**config.mk**
```make
export PLATFORM = asap7
export DESIGN_NAME = logic_result_fifo_flat
export DESIGN_NICKNAME = d
export VERILOG_FILES = /design/src/rtl/logic_result_fifo_if.sv /design/src/rtl/logic_result_fifo.sv /design/src/flat_wrapper.sv
export SDC_FILE = /design/constraint.sdc
export NUM_CORES = 1
export LEC_CHECK = 0
export BUFFER_PORTS_ARGS = -buffer_cell BUFx2_ASAP7_75t_R
export CAP_MARGIN = 20
export CORE_MARGIN = 2
export CORE_UTILIZATION = 31
export CORNER = BC
export DETAILED_ROUTE_END_ITERATION = 8
export PLACE_DENSITY_LB_ADDON = 0.2
export SETUP_SLACK_MARGIN = 15.0
export SLEW_MARGIN = 10
export SYNTH_ARGS = -nofsm -noshare
export SYNTH_HDL_FRONTEND = slang
export SYNTH_SLANG_ARGS = --single-unit
```
**constraint.sdc**
```tcl
# times in ps, capacitances in fF
create_clock -name clk -period 330 [get_ports clk]
set_clock_uncertainty 5 [all_clocks]
set_input_delay 66 -clock clk [delete_from_list [all_inputs] [get_ports clk]]
set_output_delay 66 -clock clk [all_outputs]
set_load 1 [all_outputs]
```
**src/rtl/logic_result_fifo_if.sv**
```systemverilog
// Handshake bundle between a bitwise result producer, logic_result_fifo and its consumer.
// Optional head-word flags appear when RESULT_FLAGS_EN is defined.
interface logic_result_fifo_if #(
  parameter int WIDTH = 32,
  parameter int DEPTH = 4
);
  localparam int CW = $clog2(DEPTH) + 1;

  logic [WIDTH-1:0] in_data;
  logic             in_valid;
  logic             in_ready;
  logic [WIDTH-1:0] out_data;
  logic             out_valid;
  logic             out_ready;
  logic [CW-1:0]    count;
`ifdef RESULT_FLAGS_EN
  logic             out_zero;
  logic             out_ones;

  modport master (
    output in_data, in_valid, out_ready,
    input  in_ready, out_data, out_valid, count, out_zero, out_ones
  );
  modport slave (
    input  in_data, in_valid, out_ready,
    output in_ready, out_data, out_valid, count, out_zero, out_ones
  );
`else
  modport master (
    output in_data, in_valid, out_ready,
    input  in_ready, out_data, out_valid, count
  );
  modport slave (
    input  in_data, in_valid, out_ready,
    output in_ready, out_data, out_valid, count
  );
`endif
endinterface

```
**src/rtl/logic_result_fifo.sv**
```systemverilog
// First-word fall-through FIFO buffering bitwise-unit results; ready/valid on both sides.
// Define RESULT_FLAGS_EN to store per-entry zero/all-ones flags and expose them for the head word.
module logic_result_fifo #(
  parameter int WIDTH = 32,
  parameter int DEPTH = 4
) (
  input logic               clk,
  input logic               rst,
  logic_result_fifo_if.slave bus
);
  localparam int AW = $clog2(DEPTH);
  localparam int CW = AW + 1;
  localparam logic [CW-1:0] CNT_ONE  = {{(CW-1){1'b0}}, 1'b1};
  localparam logic [CW-1:0] CNT_ZERO = {CW{1'b0}};
  localparam logic [CW-1:0] CNT_FULL = CW'(DEPTH);
  localparam logic [AW-1:0] PTR_ONE  = {{(AW-1){1'b0}}, 1'b1};

  logic [WIDTH-1:0] mem_r [DEPTH];
  logic [AW-1:0]    wr_ptr_r;
  logic [AW-1:0]    rd_ptr_r;
  logic [CW-1:0]    count_r;
  logic [CW-1:0]    count_next_s;
  logic             in_ready_r;
  logic             out_valid_r;
  logic             push_s;
  logic             pop_s;

  // Handshake qualifiers depend only on registered state, never on out_ready for in_ready.
  assign push_s = bus.in_valid & in_ready_r;
  assign pop_s  = out_valid_r & bus.out_ready;

  // Occupancy next-state from push/pop combination.
  always_comb begin
    count_next_s = count_r;
    case ({push_s, pop_s})
      2'b10:   count_next_s = count_r + CNT_ONE;
      2'b01:   count_next_s = count_r - CNT_ONE;
      default: count_next_s = count_r;
    endcase
  end

  // Pointers, count and registered status flags; pointers wrap naturally at DEPTH.
  always_ff @(posedge clk or posedge rst) begin
    if (rst) begin
      wr_ptr_r    <= {AW{1'b0}};
      rd_ptr_r    <= {AW{1'b0}};
      count_r     <= CNT_ZERO;
      in_ready_r  <= 1'b1;
      out_valid_r <= 1'b0;
    end else begin
      if (push_s) wr_ptr_r <= wr_ptr_r + PTR_ONE;
      if (pop_s)  rd_ptr_r <= rd_ptr_r + PTR_ONE;
      count_r     <= count_next_s;
      in_ready_r  <= (count_next_s != CNT_FULL);
      out_valid_r <= (count_next_s != CNT_ZERO);
    end
  end

  // Data storage is not reset; stale words are unreachable once pointers clear.
  always_ff @(posedge clk) begin
    if (push_s) mem_r[wr_ptr_r] <= bus.in_data;
  end

  assign bus.in_ready  = in_ready_r;
  assign bus.out_valid = out_valid_r;
  assign bus.out_data  = mem_r[rd_ptr_r];
  assign bus.count     = count_r;

`ifdef RESULT_FLAGS_EN
  function automatic logic is_zero(input logic [WIDTH-1:0] d);
    return (d == {WIDTH{1'b0}});
  endfunction

  function automatic logic is_ones(input logic [WIDTH-1:0] d);
    return (&d);
  endfunction

  logic [DEPTH-1:0] zero_mem_r;
  logic [DEPTH-1:0] ones_mem_r;

  // Flags computed once at push time and stored beside the word.
  always_ff @(posedge clk) begin
    if (push_s) begin
      zero_mem_r[wr_ptr_r] <= is_zero(bus.in_data);
      ones_mem_r[wr_ptr_r] <= is_ones(bus.in_data);
    end
  end

  assign bus.out_zero = zero_mem_r[rd_ptr_r] & out_valid_r;
  assign bus.out_ones = ones_mem_r[rd_ptr_r] & out_valid_r;
`endif
endmodule

```
**src/flat_wrapper.sv**
```systemverilog
// flat-port wrapper written by rule: the top's interface ports become plain ports
module logic_result_fifo_flat 
#(
  parameter int WIDTH = 32,
  parameter int DEPTH = 4
)
  (clk, rst, bus_in_data, bus_in_valid, bus_out_ready, bus_in_ready, bus_out_data, bus_out_valid, bus_count);
  logic_result_fifo_if #(.WIDTH(WIDTH), .DEPTH(DEPTH)) bus_i ();
  input logic clk;
  input logic rst;
  input wire logic [$bits(bus_i.in_data)-1:0] bus_in_data;
  input wire logic [$bits(bus_i.in_valid)-1:0] bus_in_valid;
  input wire logic [$bits(bus_i.out_ready)-1:0] bus_out_ready;
  output wire logic [$bits(bus_i.in_ready)-1:0] bus_in_ready;
  output wire logic [$bits(bus_i.out_data)-1:0] bus_out_data;
  output wire logic [$bits(bus_i.out_valid)-1:0] bus_out_valid;
  output wire logic [$bits(bus_i.count)-1:0] bus_count;
  assign bus_i.in_data = bus_in_data;
  assign bus_i.in_valid = bus_in_valid;
  assign bus_i.out_ready = bus_out_ready;
  assign bus_in_ready = bus_i.in_ready;
  assign bus_out_data = bus_i.out_data;
  assign bus_out_valid = bus_i.out_valid;
  assign bus_count = bus_i.count;
  logic_result_fifo #(.WIDTH(WIDTH), .DEPTH(DEPTH)) u_core (.clk(clk), .rst(rst), .bus(bus_i));
endmodule
```
==> run summary, run 1 <==
Outcome: finished clean
Ordered list of cells on the worst path: BUFx3, BUFx6f, NAND2x1, OA211x2, AO21x1, BUFx2
Share of the synthesized area in the top cell type: 40.5%
Std cell rows: 63
Area growth, synth to finish: 11.7%
Number of DRC violations after detailed routing: 0
DP Area: 96.4 sq um
Portion of total power attributed to combinational logic: 45.5%
Clock transition at the register clock pins on the worst setup and hold paths after CTS: 13 ps
Summed area of non-filler cells in the final layout: 103 sq um
Slew HR: 50.3%
I/O pin cnt: 73
Kind of start point of the critical path: register
Initial detailed-routing violation count: 128
Placed cell count: 847
Detailed Place HPWL: 1.23 mm
Final Critical Period: 309 ps
Number of buffers added by the clock tree synthesis step: 17
Leakage power figure: 0.0605 uW
Async set-or-reset flop fraction in the synthesized netlist: 6.57%
Data arrival time of the worst path: 238 ps
Reg-to-reg slack, setup: 105 ps
Yosys reg bits: 137
Via Count: 5692
Buf+Inv Stages, Crit Path: 3
Floorplan die height: 21.2 um
Maximum resistive drop on vdd: 7.69 mV
Area of the mapped netlist: 92.2 sq um
Synth warnings: 1
Internal Power: 2670 uW
Number of distinct standard cells referenced by the synthesized netlist: 27
# diodes: 0
CP max FO: 40
Total track usage: 5.05%
Number of pins with negative max-slew slack in the final report: 0
Per-cell routed wire length: 2.11 um
Die width: 21.2 um
Post-Syn Area per Cell: 0.136 sq um
Transition at the pin with the smallest max-transition slack: 159 ps
Cell types occupying the most area after synthesis: DFFHQNx1_ASAP7_75t_R (40%), NOR2x1_ASAP7_75t_R (13%), AO21x2_ASAP7_75t_R (9.3%)
Accumulated negative setup slack: 0 ps
Power dissipated by switching net loads: 1370 uW
Standard cell with the maximum stage delay on the critical path: DFFASRHQNx1_ASAP7_75t_R
Share of the yosys chip area belonging to registers: 44.2%
Proportion of power drawn by flip-flops and latches: 36.7%
Maximum number of pins on one net before global-route repair: 66
Number of buffers on the longest clock path: 2
Vias per inst: 6.45
Clock Power Share: 17.8%
Kind of end point of the critical path: output pin
Final-report setup violation count: 0
Most common library cells after synthesis: NOR2x1_ASAP7_75t_R (132), DFFHQNx1_ASAP7_75t_R (128), AO21x2_ASAP7_75t_R (84)
Non-filler cells in the finished layout: 882
WL final: 1.87 mm
Sw Ratio: 33.9%
Number of nets still failing antenna checks after routing: 0
Final weighted congestion in routability-driven placement: 0.522
Area enclosed by the die boundary: 451 sq um
Most frequent cell after synthesis: NOR2x1_ASAP7_75t_R
CTS tree: done
I/O Buffers: 72
Drt pass-1 iters: 4
Peak Freq: 3240 MHz
Flip-flop cell with the highest count after synthesis: DFFHQNx1_ASAP7_75t_R
Effective utilization at floorplan: 31.6%
Number of nets at the end of the flow: 779
Max capacitance violation total: 0
Number of global-route vias before repair: 5523
Number of cells produced by synthesis: 677
Pwr Density: 39300 mW/mm^2
Cell type contributing the most total cell area after synthesis: DFFHQNx1_ASAP7_75t_R
Worst Setup Path Type: register to output pin
Clock Latency Late Sink: 62 ps
Clock Sink Count: 137
Core box area: 292 sq um
Final Hold Vio Count: 0
Cell family with the largest share of critical-path delay: buffers and inverters
Unrepaired setup endpoints after global routing: no
Stage delay of the slowest cell on the critical path: 39 ps
Final cycle utilization of the critical path: 93.7%
Total gr overflow: 0
H-tree depth: 4
Worst path required time: 259 ps
Hold Crit Class: primary input to async pin
Fraction of layout instances using a drive strength above 1: 38.0%
Quantity of hold-fixing buffers added after cts: 0
Wire length of the first global-routing pass: 2.92 mm
Clock tree root driver cell: BUFx4_ASAP7_75t_R
[logic make-up after synthesis]
group / after synthesis / synth area share, %
AOI/OAI and AO/OA: 232 / 25.5
and+or+nand+nor: 208 / 20.1
DFF: 137 / 44.2
buffers and inverters: 93 / 9.14
xor gates and xnor gates: 6 / 1.04
other: 1 / 0.0475
[timing repair]
| action | CTS | global route |
|---|---|---|
| hold endpoints to repair | 0 | 0 |
| resized for setup | 2 | 1 |
| endpoints found under the setup margin | 31 | 7 |
| setup buffers | 3 | 0 |
| pin swaps | 0 | 1 |
[final cells by class]
cell class                 count  area (sq um)
sequential                   137          40.7
tie                            9         0.394
timing repair buffer          87          6.85
fill                        1374           189
clock buffer                  21          4.59
tap                          126          3.67
clock inverter                11          1.59
multi-input combinational    446          43.0
inverter                      45          2.06
[path summary, 6_finish.rpt]
| kind | from | endpoint | cells past startpoint |
|---|---|---|---|
| max reg2reg | u_core.bus.in_ready | u_core.mem_r[2][14] | 6 |
| min reg2reg | u_core.bus.count[2] | u_core.bus.in_ready | 1 |
| max in group asynchronous | rst | u_core.bus.in_ready | 2 |
| max | u_core.rd_ptr_r[0] | bus_out_data[19] | 6 |
| min | rst | u_core.bus.count[2] | 2 |
| min in group clk | bus_in_data[31] | u_core.mem_r[3][31] | 2 |
[flip-flops by register name (all words and copies together) (netlist names)]
signal and cells:
u_core.rd_ptr_r 2, u_core.wr_ptr_r 2, u_core.bus.in_ready 1, u_core.bus.out_valid 1, u_core.mem_r 128, u_core.bus.count 3
[worst register-to-register path, delay by kind of cell, from the launching register on]
| kind | cells | stage delay [ps] |
|---|---|---|
| DFF | 1 | 53 |
| buffers and inverters | 2 | 46 |
| AOI/OAI and AO/OA | 1 | 19 |
| and+or+nand+nor | 3 | 97 |
[per-stage QoR]
step | power (uW) | setup slack, ps | utilization [%] | hold slack [ps]
CTS | 4080 | 23.4 | 35.2 | 8.38
floorplan | 3110 | 117 | - | 34.8
global placement | 3340 | 73.4 | 33.0 | 36.9
detailed placement | 3360 | 73.0 | 33.0 | 37.8
finish | 4050 | 20.9 | 35.2 | 10.9
global route | 4210 | 15.3 | 35.2 | 9.25
[placed cells by master (no fill, tap or decap), drive strengths merged]
cell type | netlist | routed
INV | 45 | 54
OR2 | 31 | 31
BUF | 48 | 108
OA21 | 3 | 3
OAI21 | 31 | 31
NAND2 | 33 | 33
DFFHQN | 128 | 128
AO21 | 162 | 162
NOR2 | 132 | 132
AND2 | 2 | 2
TIEHI | 1 | 9
OR3 | 1 | 1
CKINVDC | 0 | 2
XNOR2 | 6 | 6
AND3 | 7 | 7
NOR3 | 1 | 1
OA211 | 34 | 34
OR4 | 1 | 1
DFFASRHQN | 9 | 9
AOI21 | 2 | 2
[power groups by stage]
stage | Sequential, uW | Combinational, uW | Clock, uW
after floorplan | 1490 | 1620 | 0
after global placement | 1510 | 1830 | 0
final | 1490 | 1840 | 719
after CTS | 1490 | 1870 | 729
after detailed placement | 1510 | 1840 | 0
after global routing | 1510 | 1950 | 748
[metal layers]
layer / global-route usage [%] / part of all wire [%] / up-vias / wire length [um]
M2: 11.6 / 44 / 3082 / 815
M5: 1.36 / 2.8 / 0 / 53
M3: 9.56 / 46 / 209 / 858
M1: - / - / 2348 / -
M4: 2.08 / 7.3 / 53 / 137
M7: 0 / 0 / - / 0
M6: 0 / 0 / 0 / 0
(Power assumes the default switching activity.)
==> run 2, diff against run 1 <==
--- a/config.mk
+++ b/config.mk
@@ -5,6 +5,7 @@
 export SDC_FILE = /design/constraint.sdc
 export NUM_CORES = 1
 export LEC_CHECK = 0
+export ABC_AREA = 1
 export BUFFER_PORTS_ARGS = -buffer_cell BUFx2_ASAP7_75t_R
 export CAP_MARGIN = 20
 export CORE_MARGIN = 2
==> constraint.sdc (replaced) <==
# times in ps, capacitances in fF
create_clock -name clk -period 260 [get_ports clk]
set_clock_uncertainty 5 [all_clocks]
set_input_delay 52 -clock clk [delete_from_list [all_inputs] [get_ports clk]]
set_output_delay 52 -clock clk [all_outputs]
set_load 1 [all_outputs]
==> run 2 against run 1 <==
- the run now ends with negative setup slack unresolved
- sequential power increased by 18%
- hold slack got worse by 6.8 ps
- highest routed layer unchanged
- non-clock buffer count increased by 40
- setup slack got worse by 33 ps
- first-iteration DRC count decreased by 30%
- cell area increased by 5.5%
- count of clock-buffer cells in the layout increased by 6
- via count increased by 8.1%
==> run summary, run 2 <==
Detailed Place HPWL: 1.23 mm
Leading cell types in the layout, fill and taps excluded: NAND2x1_ASAP7_75t_R (166), AO21x1_ASAP7_75t_R (128), OA21x2_ASAP7_75t_R (128), DFFHQNx1_ASAP7_75t_R (128), BUFx2_ASAP7_75t_R (60)
Final weighted congestion in routability-driven placement: 0.523
Final cycle utilization of the critical path: 105%
Maximum number of pins on one net before global-route repair: 51
Hold Crit Class: primary input to register
Number of DRC violations after detailed routing: 0
Area enclosed by the die boundary: 440 sq um
Final Hold Vio Count: 0
Number of nets still failing antenna checks after routing: 0
Stage delay of the slowest cell on the critical path: 42 ps
Kind of end point of the critical path: output pin
Parity-gate share of the synthesized area counting xor and xnor cells: 1.08%
Wire length of the first global-routing pass: 3.11 mm
Sw Ratio: 32.1%
Initial detailed-routing violation count: 89
CP max FO: 13
Cell types occupying the most area after synthesis: DFFHQNx1_ASAP7_75t_R (42%), NAND2x1_ASAP7_75t_R (16%), OA21x2_ASAP7_75t_R (15%)
H-tree depth: 4
Std cell rows: 62
Worst path required time: 203 ps
Accumulated negative setup slack: -270 ps
Number of cells produced by synthesis: 659
Biggest register: u_core.mem_r
Core box area: 283 sq um
Detail Route M3 WL: 956 um
Violated checks: negative setup slack
M4 wirelength from detailed routing: 174 um
Area share of fa/ha/maj cells after synthesis: 0%
M2 wire length: 875 um
Per-cell routed wire length: 2.30 um
Most frequent cell after synthesis: NAND2x1_ASAP7_75t_R
Leakage power figure: 0.0671 uW
Share of the yosys chip area belonging to registers: 45.6%
Share of the synthesized area in the top cell type: 41.8%
Total track usage: 5.65%
# diodes: 0
Final-report setup violation count: 32
Post-synthesis compound-gate area fraction: 28.5%
I/O Buffers: 72
Pre-CTS setup slack: 38.5 ps
Largest family of logic cells by synthesized area: compound AO/OA/AOI/OAI gates
CTS tree: done
Yosys reg bits: 137
Synth warnings: 1
Data arrival time of the worst path: 216 ps
Post-synthesis share of cell area spent on and, or, nand and nor gates: 19.1%
Final Critical Period: 273 ps
Fraction of layout instances using a drive strength above 1: 39.5%
Vias per inst: 6.82
Power dissipated by switching net loads: 1730 uW
Die width: 21.0 um
Worst Setup Path Type: register to output pin
Post-Syn Area per Cell: 0.135 sq um
Most common library cells after synthesis: NAND2x1_ASAP7_75t_R (166), AO21x1_ASAP7_75t_R (128), DFFHQNx1_ASAP7_75t_R (128), OA21x2_ASAP7_75t_R (128), BUFx2_ASAP7_75t_R (28)
Clock Latency Late Sink: 64 ps
Internal Power: 3660 uW
Worst path most repeated cell: AO21x1_ASAP7_75t_R
Max capacitance violation total: 0
Flip-flop cell with the highest count after synthesis: DFFHQNx1_ASAP7_75t_R
Standard cell with the maximum stage delay on the critical path: DFFASRHQNx1_ASAP7_75t_R
Worst-case setup margin in the final layout: -12.6 ps
Number of distinct standard cells referenced by the synthesized netlist: 24
Flip-flop count of the largest register, all copies and words added: 128
Number of buffers on the longest clock path: 2
Outcome: finished, violations left
Pwr Density: 49600 mW/mm^2
Ordered list of cells on the worst path: BUFx6f, INVx8, BUFx12f, AO21x1, AO21x1, NAND2x1, BUFx3
Maximum resistive drop on vdd: 9.04 mV
Number of global-route vias before repair: 5604
WL final: 2.08 mm
Slew HR: 69.6%
M2 Use GR: 13.0%
Pwr Total: 5390 uW
Utilization after layout: 38.4%
Clock tree root driver cell: BUFx4_ASAP7_75t_R
Area of the mapped netlist: 89.3 sq um
Area growth, synth to finish: 21.6%
Via Count: 6152
Number of nets at the end of the flow: 801
M3 layer usage reported by global route: 10.7%
Unrepaired setup endpoints after global routing: yes
Clock Power Share: 19.2%
Total gr overflow: 0
Peak Freq: 3670 MHz
I/O pin cnt: 73
Number of buffers added by the clock tree synthesis step: 17
Summed area of non-filler cells in the final layout: 109 sq um
Transition at the pin with the smallest max-transition slack: 97.4 ps
M4 Track Usage GR: 2.19%
Drt pass-1 iters: 3
Most common cell after layout, fill and taps aside: NAND2x1_ASAP7_75t_R
Effective utilization at floorplan: 31.5%
Top Usage Layer GRT: M2
Proportion of power drawn by flip-flops and latches: 32.8%
Portion of total power attributed to combinational logic: 48.1%
Number of pins with negative max-slew slack in the final report: 0
Clock transition at the register clock pins on the worst setup and hold paths after CTS: 13 ps
Clock Sink Count: 137
Kind of start point of the critical path: register
Cell type contributing the most total cell area after synthesis: DFFHQNx1_ASAP7_75t_R
Floorplan die height: 21.0 um
DP Area: 96.4 sq um
Async set-or-reset flop fraction in the synthesized netlist: 6.57%
-- run 2: cell families (layout without fill, tap and decap cells) --
group	after synthesis	count (layout)
xor+xnor	6	6
other cells	1	9
simple gates	187	187
buf+inv	62	173
compound gates	266	266
flops	137	137
-- run 2: repair_timing --
item | CTS | global route
cloned | 8 | 2
setup endpoints to repair | 32 | 33
setup buffers | 5 | 7
hold endpoints to repair | 8 | 53
resized for setup | 59 | 17
hold buffers | 1 | 15
pin swaps | 13 | 28
-- run 2: per-stage QoR --
step | hold WS, ps | std cells
CTS | 0.532 | 878
floorplan | 38.3 | 667
finish | 4.04 | 902
global placement | 39.1 | 832
detailed placement | 39.0 | 832
global route | 0.137 | 902
-- run 2: power groups by stage --
stage                     registers (uW)  clock network [uW]  logic [uW]
after global routing                1790                1070        2720
after global placement              1790                   0        2260
after CTS                           1770                1040        2500
after detailed placement            1800                   0        2280
after floorplan                     1750                   0        1920
final                               1760                1030        2590
-- run 2: final timing paths --
path | from | to | slack [ps] | depth (start not counted)
max in group asynchronous | rst | u_core.bus.in_ready | 210 | 3
setup / recovery | u_core.rd_ptr_r[1] | bus_out_data[7] | -13 | 7
min in group asynchronous | rst | u_core.bus.count[1] | 5 | 3
hold reg to reg | u_core.mem_r[3][29] | u_core.mem_r[3][29] | 40 | 2
setup reg to reg | u_core.wr_ptr_r[1] | u_core.mem_r[0][4] | 53 | 5
hold / removal | bus_in_data[25] | u_core.mem_r[1][25] | 4 | 2
-- run 2: cell type report --
cell class | instances | area, sq um
Clock buffer | 27 | 6.28
Clock inverter | 5 | 0.365
Fill cell | 1331 | 174
Inverter | 13 | 0.875
Multi-Input combinational cell | 459 | 43.5
Sequential cell | 137 | 40.7
Tap cell | 124 | 3.62
Tie cell | 9 | 0.394
Timing Repair Buffer | 127 | 12.7
Timing Repair inverter | 1 | 0.0729
-- run 2: worst max-delay path: cells and delay by family, from the launching register on --
| family | cells | cell delay, ps |
|---|---|---|
| buf+inv | 4 | 58 |
| compound gates | 2 | 34 |
| flops | 1 | 42 |
| simple gates | 1 | 10 |
-- run 2: per-layer routing --
layer | share of wire [%] | vias up
M7 | 0 | -
M6 | 0 | 0
M5 | 3.3 | 0
M4 | 8.4 | 58
M3 | 46 | 295
M2 | 42 | 3396
M1 | - | 2403
==> run 3, diff against run 2 <==
==> constraint.sdc (replaced) <==
# times in ps, capacitances in fF
create_clock -name clk -period 290 [get_ports clk]
set_clock_uncertainty 5 [all_clocks]
set_input_delay 58 -clock clk [delete_from_list [all_inputs] [get_ports clk]]
set_output_delay 58 -clock clk [all_outputs]
set_load 1 [all_outputs]
==> run 3 against run 2 <==
- the run now ends clean
- sequential share of layout area is 0.89 points higher
- critical endpoint is now bus_out_data[30]
- utilization is 0.89 points lower
- final cell count is 1.7% lower
- via count is 3.3% lower
- die area stayed put
- register-to-register slack better by 14 ps
- sequential cell count stayed put
- total power is 14% lower
==> run summary, run 3 (same netlist as run 2, synthesis figures left out) <==
Total gr overflow: 0
Worst Hold Depth: 2
Fillers: 1337
Final cycle utilization of the critical path: 97.7%
Number of buffers on the longest clock path: 2
Final-report setup violation count: 0
Reg-to-reg slack, setup: 68 ps
Vias per inst: 6.71
CP max FO: 5
Leading cell types in the layout, fill and taps excluded: NAND2x1_ASAP7_75t_R (166), AO21x1_ASAP7_75t_R (128), OA21x2_ASAP7_75t_R (128), DFFHQNx1_ASAP7_75t_R (128), BUFx2_ASAP7_75t_R (45)
Final Hold Vio Count: 0
Worst r2r dst: u_core.mem_r[3][11]
Area enclosed by the die boundary: 440 sq um
Outcome: finished clean
Number of nets still failing antenna checks after routing: 0
Detailed Place HPWL: 1.27 mm
Worst Setup Path Type: register to output pin
Kind of end point of the critical path: output pin
Clock tree root driver cell: BUFx4_ASAP7_75t_R
Slew HR: 67.4%
Maximum resistive drop on vdd: 8.06 mV
Number of buffers added by the clock tree synthesis step: 17
Fraction of layout instances using a drive strength above 1: 38.3%
Worst min-delay path startpoint: bus_in_data[28]
Clock Sink Count: 137
Transition at the pin with the smallest max-transition slack: 104 ps
Most common cell after layout, fill and taps aside: NAND2x1_ASAP7_75t_R
Leakage power figure: 0.0649 uW
Maximum number of pins on one net before global-route repair: 43
Max capacitance violation total: 0
Die width: 21.0 um
Std cell rows: 62
H-tree depth: 4
R2R Path Start: u_core.bus.in_ready
I/O pin cnt: 73
Final Critical Period: 283 ps
WL final: 2.02 mm
CTS tree: done
Clock Latency Late Sink: 62 ps
Kind of start point of the critical path: register
Biggest register: u_core.mem_r
Number of DRC violations after detailed routing: 0
Area growth, synth to finish: 18.8%
I/O Buffers: 72
Unrepaired setup endpoints after global routing: yes
Data arrival time of the worst path: 220 ps
Initial detailed-routing violation count: 90
Number of nets at the end of the flow: 786
Drt pass-1 iters: 4
Number of pins with negative max-slew slack in the final report: 0
Effective utilization at floorplan: 31.5%
Wire length of the first global-routing pass: 3.07 mm
Total track usage: 5.63%
Flip-flop count of the largest register, all copies and words added: 128
Post-route worst hold slack: 9.30 ps
Peak Freq: 3530 MHz
Number of global-route vias before repair: 5614
Per-cell routed wire length: 2.27 um
Hold Crit Class: primary input to register
Accumulated negative setup slack: 0 ps
Via Count: 5948
Reg2Reg Depth: 6
End of the worst hold path: u_core.mem_r[2][28]
Clock transition at the register clock pins on the worst setup and hold paths after CTS: 13 ps
Floorplan die height: 21.0 um
Final weighted congestion in routability-driven placement: 0.511
Pwr Density: 43900 mW/mm^2
# diodes: 0
Core box area: 283 sq um
Worst path required time: 227 ps
==> run 3: routing by layer <==
metal / global-route usage, % / wire, um
M2: 12.5 / 844
M3: 10.9 / 955
M4: 2.17 / 147
M5: 1.85 / 67
M6: 0 / 0
M7: 0 / 0
==> run 3: worst max-delay path, cell delays in order (launching register included) <==
cell,delay [ps]
DFFASRHQNx1_ASAP7_75t_R,43
BUFx3_ASAP7_75t_R,18
INVx4_ASAP7_75t_R,9
BUFx6f_ASAP7_75t_R,16
BUFx12f_ASAP7_75t_R,13
AO21x1_ASAP7_75t_R,15
AO21x1_ASAP7_75t_R,18
NAND2x1_ASAP7_75t_R,8
BUFx3_ASAP7_75t_R,13
==> run 3: cell type report <==
class	count	area [sq um]	area share, %
timing repair inverter	1	0.102	0.0963
sequential	137	40.7	38.4
clock inverter	7	0.627	0.591
inverter	13	0.714	0.674
tap	124	3.62	3.41
timing repair buffer	112	11.5	10.9
tie	9	0.394	0.371
clock buffer	25	4.86	4.58
multi-input combinational	459	43.5	41.0
==> run 3: per-stage QoR <==
stage	utilization, %	instance area, sq um	total power [uW]	setup slack, ps	std cells
2_1_floorplan	-	89.6	3290	89.8	667
3_3_place_gp	34.0	96.2	3630	45.0	832
3_5_place_dp	34.0	96.2	3640	43.7	832
4_1_cts	37.1	105	4630	2.05	883
5_1_grt	37.5	106	4830	-4.09	887
6_report	37.5	106	4660	6.66	887
==> run 3: worst max-delay path by stage <==
stage          slack [ps]  cells past startpoint          endpoint          startpoint
6_report                7                      8  bus_out_data[30]  u_core.rd_ptr_r[1]
5_1_grt                -4                      8  bus_out_data[30]  u_core.rd_ptr_r[1]
4_1_cts                 2                      8  bus_out_data[30]  u_core.rd_ptr_r[1]
2_1_floorplan          90                      6  bus_out_data[16]  u_core.rd_ptr_r[0]
3_3_place_gp           45                      5   bus_out_data[2]  u_core.rd_ptr_r[1]
3_5_place_dp           44                      5   bus_out_data[5]  u_core.rd_ptr_r[1]
==> run 3: timing repair <==
item	CTS	global route
gates resized for setup	45	31
setup buffers	13	3
hold buffers	0	1
pin swaps	13	10
gates cloned	6	0
endpoints found under the setup margin	32	32
endpoints found under the hold margin	0	3
==> run 3: power breakdown <==
| group | internal (uW) | leakage [uW] | total [uW] | switching, uW |
|---|---|---|---|---|
| registers | 1340 | 0.0193 | 1590 | 249 |
| logic | 1310 | 0.0405 | 2290 | 982 |
| clock network | 479 | 0.00506 | 778 | 300 |
| total | 3130 | 0.0649 | 4660 | 1530 |
